`config.mk`:
```
export PLATFORM = ihp-sg13g2
export DESIGN_NAME = fp_result_collector
export DESIGN_NICKNAME = d
export VERILOG_FILES = /design/src/rtl/fp_result_collector.sv
export SDC_FILE = /design/constraint.sdc
export NUM_CORES = 1
export LEC_CHECK = 0
export BUFFER_PORTS_ARGS = -buffer_cell sg13g2_buf_4
export CAP_MARGIN = 20
export CORE_MARGIN = 22
export CORE_UTILIZATION = 58
export CTS_CLUSTER_SIZE = 4
export DETAILED_ROUTE_END_ITERATION = 10
export PLACE_DENSITY = 0.8
export SLEW_MARGIN = 40
export SYNTH_ARGS = -nofsm -noshare
export SYNTH_HDL_FRONTEND = slang
export SYNTH_SLANG_ARGS = --single-unit
```
`constraint.sdc`:
```
create_clock -name clkIn -period 4.1 [get_ports clkIn]
set_input_delay 0 -clock clkIn [delete_from_list [all_inputs] [get_ports clkIn]]
set_output_delay 0 -clock clkIn [all_outputs]
set_load 0.005 [all_outputs]
```
`src/rtl/fp_result_collector.sv`:
```
// First-word-fall-through result FIFO on the floating_point_add output stream.
// Optional NaN flag on the head entry: define FP_COLLECT_NAN_DETECT_EN.
module fp_result_collector #(
  parameter int DATA_WIDTH = 32,
  parameter int DEPTH      = 16,
  parameter int ADDR_WIDTH = 4
) (
  input  logic                  clkIn,
  input  logic                  rstIn,
  input  logic                  validIn,
  input  logic [DATA_WIDTH-1:0] dataIn,
  input  logic                  readIn,
  input  logic                  clearIn,
  output logic [DATA_WIDTH-1:0] dataOut,
  output logic                  validOut,
  output logic [ADDR_WIDTH:0]   countOut,
  output logic                  fullOut,
  output logic                  overflowOut,
  output logic                  nanOut
);

  localparam logic [ADDR_WIDTH:0] FULL_COUNT =
    (ADDR_WIDTH+1)'(DEPTH);

  logic [DATA_WIDTH-1:0] mem [DEPTH];
  logic [ADDR_WIDTH:0]   wr_ptr;
  logic [ADDR_WIDTH:0]   rd_ptr;
  logic                  push;
  logic                  pop;

  // A pop frees a slot in the same cycle, so a full FIFO can still accept.
  assign pop  = readIn & validOut;
  assign push = validIn & (~fullOut | pop);

  assign countOut = wr_ptr - rd_ptr;
  assign fullOut  = (countOut == FULL_COUNT);
  assign validOut = (wr_ptr != rd_ptr);
  assign dataOut  = mem[rd_ptr[ADDR_WIDTH-1:0]];

  always_ff @(posedge clkIn or negedge rstIn) begin
    if (!rstIn) begin
      wr_ptr      <= '0;
      rd_ptr      <= '0;
      overflowOut <= 1'b0;
    end else if (clearIn) begin
      wr_ptr      <= '0;
      rd_ptr      <= '0;
      overflowOut <= 1'b0;
    end else begin
      if (push)
        wr_ptr <= wr_ptr + 1'b1;
      if (pop)
        rd_ptr <= rd_ptr + 1'b1;
      if (validIn & fullOut & ~pop)
        overflowOut <= 1'b1;
    end
  end

  always_ff @(posedge clkIn) begin
    if (push & ~clearIn)
      mem[wr_ptr[ADDR_WIDTH-1:0]] <= dataIn;
  end

`ifdef FP_COLLECT_NAN_DETECT_EN
  assign nanOut = validOut
                & (dataOut[30:23] == 8'hFF)
                & (dataOut[22:0] != 23'd0);
`else
  assign nanOut = 1'b0;
`endif

endmodule

```
## Word level (Yosys, flattened, before mapping)

Memory sizes are Yosys's and may differ from the RTL's.
Index checks and enable logic that the tools add are counted.
W data, S select, Z words.

- $add $sub $neg: 3
- Equal/unequal tests: 2
- Multiplexer cells: 8
- Bitwise operators: 9
- Reductions and logical operators: 3

Operators with widths:

| kind | number |
|---|---|
| $mux W5 | 4 |
| $add A5 B1 Y5 const B | 2 |
| $reduce_bool A2 Y1 | 3 |
| $and A1 B1 Y1 | 5 |
| $eq A5 B5 Y1 const B | 1 |
| $ne A5 B5 Y1 | 1 |
| $sub A5 B5 Y5 | 1 |
| $mux W1 | 4 |
| $not A1 Y1 | 3 |
| $or A1 B1 Y1 | 1 |

- Bits in registers: 11
- RAM bits: 512
- Bits of input ports: 37
- Output and inout port bits: 41
- Logic and storage cells: 29
- Memories: 1

Memory list:

| memory | depth | width | read ports | clocked after Yosys merged registers in | wr ports | RTL line | RTL |
|---|---|---|---|---|---|---|---|
| mem | 16 | 32 | 1 | 0 | 1 | 25 | `logic [DATA_WIDTH-1:0] mem [DEPTH];` |

## Depth between registers and ports, before layout

Gate-level depths: netlist (run 1).

- Depth after elaboration: 8
- Mapped depth: 11
- Mapped depth without buffers: 7

## Worst setup path after synthesis (run 1)

No wires, ideal clock.

- Kind: register -> register
- From: register rd_ptr[4]
- To: memory mem[1][10]
- Setup time: 122 ps
- Data arrival time: 1257 ps
- Required time: 3978 ps
- Slack: 2721 ps
- Stages on the path, launching flop included: 11
- Path buffers: 4
- Period minus slack after synthesis: 1379 ps
- Path through: dfrbpq_1 buf_8 xnor2_1 or4_2 a21o_1 buf_4 nand3_1 nor2_2 buf_8 buf_8 mux2_1

- Cells in the longest elaborated chain, start to end: 8
- Elaborated cells on any way between the ends: 10
- Classes of those cells: add/sub: 1; eq/ne: 2; mux: 2; bitwise: 5

Ends and longest elaborated chain:

| what | RTL line | RTL |
|---|---|---|
| from (decl) | 27 | `logic [ADDR_WIDTH:0] rd_ptr;` |
| from (signal assigned) | 53 | `rd_ptr <= rd_ptr + 1'b1;` |
| $sub A5 B5 Y5 | 35 | `assign countOut = wr_ptr - rd_ptr;` |
| $eq A5 B5 Y1 | 36 | `assign fullOut = (countOut == FULL_COUNT);` |
| $not A1 Y1 | 33 | `assign push = validIn & (~fullOut \| pop);` |
| $or A1 B1 Y1 (*) | 33 |  |
| $and A1 B1 Y1 (*) | 33 |  |
| $and A1 B1 Y1 (*) | 60 | `if (push & ~clearIn)` |
| $mux W1 (*) | 60 |  |
| $mux W1 (not written as such) (*) | 61 | `mem[wr_ptr[ADDR_WIDTH-1:0]] <= dataIn;` |
| to (decl) | 25 |  |

Every way passes the cells marked *; elsewhere a longest branch is shown, timed or not.

## Worst setup path in the final report (run 1)

- From: register rd_ptr[0]
- To: output dataOut[22]

- Cells in the longest elaborated chain, start to end: 1

Ends and longest elaborated chain:

| what | RTL line | RTL |
|---|---|---|
| $mem_v2 Z16 W32 | n/a |  |
| to (decl) | 14 | `output logic [DATA_WIDTH-1:0] dataOut,` |

No other way between the ends.

==> impl_metrics.yaml, run 1 <==
run_status:
  outcome: "finished with violations"
  violations: "max-fanout violations"
global_route:
  grt_usage: 0.1033
  gr-total-overflow: 0
  grt_max_degree: 17
  grt_pass1_wl_microns: 124300
  grt_pass1_vias: 15850
  antenna_found_initial: 0
drt:
  wl_per_cell_microns: 35.29
  vias: 14320
  antenna_left: 0
  avgViaCountPerCell: 6.192
  drtIter0Drc: 679
  post-route-drc-count: 0
  wirelength_microns: 81600
  dr.pass1.iters: 4
flow_run:
  drv_cap: 0
synth:
  synthDistinctLibCells: 40
  ys_seq_area_frac: 0.5647
  synth.largest_area_cell: "dfrbpq_1"
  yosys-top-cells-count: "523 x dfrbpq_1, 509 x mux2_1, 160 x mux4_1, 75 x buf_8, 72 x buf_1"
  syn_inst: 1495
  ys_ff_latch: 523
  synth_most_common_cell: "dfrbpq_1"
  synth_area_sq_mm: 0.04537
  ys.flop_type: "dfrbpq_1"
  ys_top_cells_by_area: "dfrbpq_1 56%, mux2_1 20%, mux4_1 13%"
  syn_avg_cell_area_sq_um: 30.35
  yosys_warnings: 1
  netlist.area_leader.share: 0.5647
timing:
  hold_violations: 0
  drv_fanout: 1
  grt_setup_unrepaired: "false"
  layout_worst_path_cycle_share: 0.7279
  min_period_ns: 2.984
  setup_tns_ns: 0
  hold-worst-slack_ns: 0.1809
  fin_skew_ns: 0.007400
  slew_headroom: 0.7761
  fmax_mhz: 335.1
  tightestPinTransition_ns: 0.5614
  setup_viol: 0
  drv_slew: 0
cells_and_area:
  syn_to_final_growth_pct: 26.41
  diodes: 0
  fill_cells: 2676
  fin_nets: 2347
  drive_above_1_share: 0.1241
worst_setup_path:
  end_kind: "primary output"
  cp.required_ns: 4.10
  crit_end: "dataOut[22]"
  crit_arrival_ns: 2.98
  setup.worst_path.start_class: "flip-flop"
  cp-startpoint: "rd_ptr[0]$_DFFE_PN0P_"
  cp_max_fo: 8
  ff2ff_path_depth: 8
  r2r_slack_ns: 1.65
  reg2reg_from: "wr_ptr[2]$_DFFE_PN0P_"
  r2r-end: "mem[4][18]$_DFFE_PP_"
  critical_path_class: "flip-flop to primary output"
floorplan:
  fp.dieArea_sq_mm: 0.1048
  die_x_microns: 323.7
  io_pins: 78
  core_area_sq_mm: 0.07709
  initial_core_util: 0.5886
  nWellTaps: 0
  die_h_microns: 323.7
  rows: 73
placement:
  gp_congestion: 0.4828
  dpl.hpwl_microns: 54990
  port_buffers: 76
clock_tree:
  cts_buffer_depth: 4
  worstSkewPairLatency_ns: 0.38
  cts_tree: "built"
  path_clk_slew_ns: 0.02
  cts_setup_buffers: 0
  cts.sinks: 523
  htreeDepth: 5
  cts_made_buffers: 180
  cts_root_buf: "buf_16"
power_and_ir_drop:
  p_int_mw: 15.59
  p_switching_mw: 3.134
  switching_share: 0.1674
  power_leakage_nw: 1792
  peakVddDrop_mv: 7.151
  clockPowerShare: 0.463
  pwr-share-seq: 0.412
  combPwrFrac: 0.125
  powerDensity_mw_per_mm2: 326.5
hold_path:
  hp-class: "input port to asynchronous set/reset pin"
==> cell usage in the layout, fill, tap and decap left out, types with 2 or more instances in the layout <==
master | Yosys | routed
a21oi_1 | 5 | 5
a21oi_2 | 2 | 2
a221oi_1 | 2 | 2
buf_1 | 72 | 191
buf_16 | 12 | 183
buf_4 | 15 | 76
dfrbpq_1 | 523 | 523
dlygate4sd3_1 | 0 | 37
inv_1 | 4 | 5
inv_2 | 2 | 2
mux2_1 | 509 | 509
mux2_2 | 4 | 4
mux4_1 | 160 | 160
nand2_1 | 12 | 12
nand2_2 | 3 | 3
nand2b_1 | 4 | 4
nand2b_2 | 3 | 3
nand3_1 | 6 | 6
nand4_1 | 2 | 2
nor2_1 | 18 | 18
nor2_2 | 5 | 5
nor2b_1 | 5 | 5
nor3_1 | 4 | 4
nor3_2 | 5 | 5
nor4_1 | 2 | 2
o21ai_1 | 5 | 5
tiehi | 1 | 512
xnor2_1 | 13 | 13
xor2_1 | 3 | 3
==> cell families (layout without fill, tap and decap cells) <==
group / Yosys count / in the layout / share of synthesized area
xor+xnor: 16 / 16 / 0.005119
flops: 523 / 523 / 0.5647
compound gates: 16 / 16 / 0.003798
buf+inv: 189 / 495 / 0.06990
other cells: 2 / 513 / 0.0003199
mux: 673 / 673 / 0.3397
simple gates: 76 / 76 / 0.01652
==> power by group through the flow <==
stage / logic [mW] / registers, mW / clock network (mW)
3_5_place_dp: 2.31 / 7.74 / 0
4_1_cts: 2.36 / 7.71 / 8.69
3_3_place_gp: 2.28 / 7.73 / 0
2_1_floorplan: 1.85 / 7.67 / 0
6_report: 2.35 / 7.71 / 8.67
5_1_grt: 2.48 / 7.74 / 8.94
==> worst max-delay path, cell delays in order, from the launching register on <==
cell      delay (ns)
dfrbpq_1        0.22
buf_1           0.26
buf_1           0.25
buf_1           0.38
buf_1           0.40
buf_1           0.41
mux4_1          0.34
mux4_1          0.24
buf_4           0.10
==> sequential cells by signal, summed over array words and instances (netlist names) <==
signal	count
rd_ptr	5
overflowOut	1
wr_ptr	5
mem	512
==> how the worst min path moves through the flow <==
stage / startpoint / endpoint / slack [ns] / depth (start not counted)
after floorplan: rstIn / overflowOut$_DFFE_PN0P_ / 0.1 / 0
after global placement: clearIn / rd_ptr[1]$_DFFE_PN0P_ / 0.17 / 2
after detailed placement: clearIn / rd_ptr[1]$_DFFE_PN0P_ / 0.17 / 2
after CTS: clearIn / overflowOut$_DFFE_PN0P_ / 0.12 / 3
after global routing: rstIn / overflowOut$_DFFE_PN0P_ / 0.15 / 2
final: rstIn / overflowOut$_DFFE_PN0P_ / 0.18 / 2
==> final cells by class <==
type | instances | area [sq um] | area share
clock inverters | 1 | 5.443 | 0.00009490
inverters | 6 | 36.29 | 0.0006327
repair buffers | 305 | 3103 | 0.05410
multi-input cells | 781 | 16570 | 0.2888
flip-flops and latches | 523 | 25620 | 0.4467
tie cells | 513 | 3723 | 0.06491
clock buffers | 183 | 8301 | 0.1447
==> through the flow <==
| step | instances | power, mW | worst slack, ns | utilization | cell area [sq um] |
|---|---|---|---|---|---|
| after floorplan | 2006 | 9.518 | 2.721 | - | 49080 |
| after global placement | 2091 | 10.01 | 1.602 | 0.6284 | 48440 |
| after detailed placement | 2091 | 10.05 | 1.465 | 0.6284 | 48440 |
| after CTS | 2312 | 18.75 | 1.038 | 0.7440 | 57360 |
| after global routing | 2312 | 19.15 | 0.9051 | 0.7440 | 57360 |
| final | 2312 | 18.72 | 1.116 | 0.7440 | 57360 |
==> metal layers <==
layer / up-vias / part of all wire / global-route usage / wire length [microns]
Metal1: 7265 / - / - / -
Metal2: 6850 / 0.56 / 0.2682 / 45930
Metal3: 194 / 0.42 / 0.1556 / 34000
Metal4: 6 / 0.020 / 0.001070 / 1647
Metal5: - / 0.00017 / 0 / 14
==> what timing repair did <==
item / 4_1_cts / 5_1_grt
hold endpoints to repair: 351 / 0
resized for setup: 0 / 0
hold buffers: 37 / 0
Power figures use the tool's default switching activity.
==> run 2: changes to the inputs <==
clock period = 2.85 ns   (was 4.1 ns; I/O delays follow)
==> run 2 against run 1 <==
- the run still ends with max-fanout violations unresolved
- routed wire length increased by 2.8%
- total power increased by 44%
- cell area increased by 0.13%
- setup slack got worse by 0.83 ns
- clock power increased by 44%
- hold slack got worse by 0.0049 ns
- sequential share of layout area decreased by 0.056 points
- flip-flop and latch count unchanged
- combinational power increased by 45%
- sequential power increased by 44%
- via count about the same
- critical endpoint is now dataOut[20]
- largest cell class unchanged
- largest power group unchanged
- highest routed layer is now Metal4
==> impl_metrics.yaml, run 2 (same netlist as run 1, synthesis figures left out) <==
floorplan:
  core_area_sq_mm: 0.07709
  io_pins: 78
  die_h_microns: 323.7
  nWellTaps: 0
  rows: 73
  die_x_microns: 323.7
  initial_core_util: 0.5886
  fp.dieArea_sq_mm: 0.1048
worst_setup_path:
  critPathBufInv: 5
  end_kind: "primary output"
  cp-startpoint: "rd_ptr[0]$_DFFE_PN0P_"
  cp_max_fo: 8
  cp.required_ns: 2.85
  path_cells: "buf_1 -> buf_1 -> buf_1 -> buf_1 -> mux4_1 -> mux4_1 -> buf_4"
  reg2reg_from: "rd_ptr[0]$_DFFE_PN0P_"
  setup.worst_path.start_class: "flip-flop"
  cpPeakStageDelay_ns: 0.37
  crit_top_cell: "buf_1"
  critical_path_class: "flip-flop to primary output"
  critPathTopFamily: "buffers and inverters"
  crit_arrival_ns: 2.56
  cpMaxStageDelayCell: "buf_1"
clock_tree:
  cts.sinks: 523
  htreeDepth: 5
  path_clk_slew_ns: 0.02
  cts_resized: 0
  cts_root_buf: "buf_16"
  cts_made_buffers: 180
  worstSkewPairLatency_ns: 0.38
  cts_tree: "built"
  cts_buffer_depth: 4
global_route:
  grt_max_degree: 17
  grt_usage: 0.1048
  grt_pass1_vias: 15910
  gr-total-overflow: 0
  grt_pass1_wl_microns: 125600
  antenna_found_initial: 0
timing:
  tightestPinTransition_ns: 0.5785
  fin_skew_ns: 0.008875
  slew_headroom: 0.7693
  setup_viol: 0
  layout_worst_path_cycle_share: 0.8990
  setup_tns_ns: 0
  grt_setup_unrepaired: "false"
  min_period_ns: 2.562
  drv_fanout: 1
  hold_violations: 0
  drv_slew: 0
  fmax_mhz: 390.3
cells_and_area:
  multi_input_area_sq_mm: 0.01657
  fill_cells: 2608
  drive_above_1_share: 0.1260
  final_cell_mix: "523 x dfrbpq_1, 512 x tiehi, 509 x mux2_1"
  fin_nets: 2353
  mostFrequentLayoutCell: "dfrbpq_1"
  finish.utilization: 0.7450
  syn_to_final_growth_pct: 26.57
  seq_area_sq_mm: 0.02562
  largest_reg_flops: 512
  diodes: 0
drt:
  wl_per_cell_microns: 36.18
  avgViaCountPerCell: 6.172
  wirelength_microns: 83870
  vias: 14310
  drtIter0Drc: 674
  post-route-drc-count: 0
  antenna_left: 0
  dr.pass1.iters: 7
power_and_ir_drop:
  powerDensity_mw_per_mm2: 470.5
  peakVddDrop_mv: 13.61
  power_leakage_nw: 1807
run_status:
  violations: "max-fanout violations"
  outcome: "finished with violations"
placement:
  dpl.hpwl_microns: 56080
  gp_congestion: 0.4787
  port_buffers: 76
hold_path:
  hp-class: "input port to asynchronous set/reset pin"
flow_run:
  drv_cap: 0
==> run 2: final timing paths <==
path	to	slack, ns	cells after the start
worst max-delay path	dataOut[20]	0.29	7
worst max register to register	mem[10][2]$_DFFE_PP_	0.62	7
worst min-delay path	rd_ptr[4]$_DFFE_PN0P_	0.18	2
worst min register to register	mem[13][24]$_DFFE_PP_	0.31	1
max in group asynchronous	wr_ptr[0]$_DFFE_PN0P_	2.36	3
min in group clkIn	mem[15][7]$_DFFE_PP_	0.20	3
==> run 2: repair_timing <==
item / in CTS / in global routing
hold endpoints to repair: 332 / 0
setup buffers: 0 / 0
hold buffers: 37 / 0
==> run 2: routing by layer <==
layer / share of wire / global-route usage / vias to the layer above / wire [microns]
Metal2: 0.56 / 0.2672 / 6856 / 46840
Metal1: - / - / 7246 / -
Metal4: 0.017 / 0.001810 / 0 / 1427
Metal3: 0.42 / 0.1611 / 204 / 35600
Metal5: 0 / 0 / - / 0
==> run 2: area by class of cell <==
| cell class | instances | share of cell area |
|---|---|---|
| sequential | 523 | 0.4461 |
| multi-input combinational | 781 | 0.2885 |
| clock buffer | 183 | 0.1445 |
| tie | 513 | 0.06483 |
| timing repair buffer | 311 | 0.05529 |
| inverter | 6 | 0.0006319 |
| clock inverter | 1 | 0.00009478 |
==> run 2: worst reg2reg max path, stage delays in order, from the launching register on <==
cell and delay [ns]:
dfrbpq_1 0.29, nand2b_1 0.23, nand4_1 0.15, a21o_1 0.17, nand3_1 0.14, nor2_1 0.46, buf_1 0.42, mux2_1 0.25
==> run 2: stage by stage <==
| step | instance area [sq um] | power [mW] | setup WS, ns | std cells | hold slack, ns |
|---|---|---|---|---|---|
| global route | 57430 | 27.60 | 0.1470 | 2318 | 0.1467 |
| detailed placement | 48520 | 14.49 | 0.7325 | 2097 | 0.1651 |
| finish | 57430 | 27.02 | 0.2878 | 2318 | 0.1760 |
| floorplan | 49080 | 13.69 | 1.471 | 2006 | 0.09701 |
| CTS | 57430 | 27.04 | 0.2734 | 2318 | 0.1432 |
| global placement | 48520 | 14.43 | 0.7802 | 2097 | 0.1597 |
==> run 2: report_power, final <==
group	internal [mW]	switching, mW
Clock	9.30	3.21
Combinational	2.29	1.12
Sequential	10.8	0.255
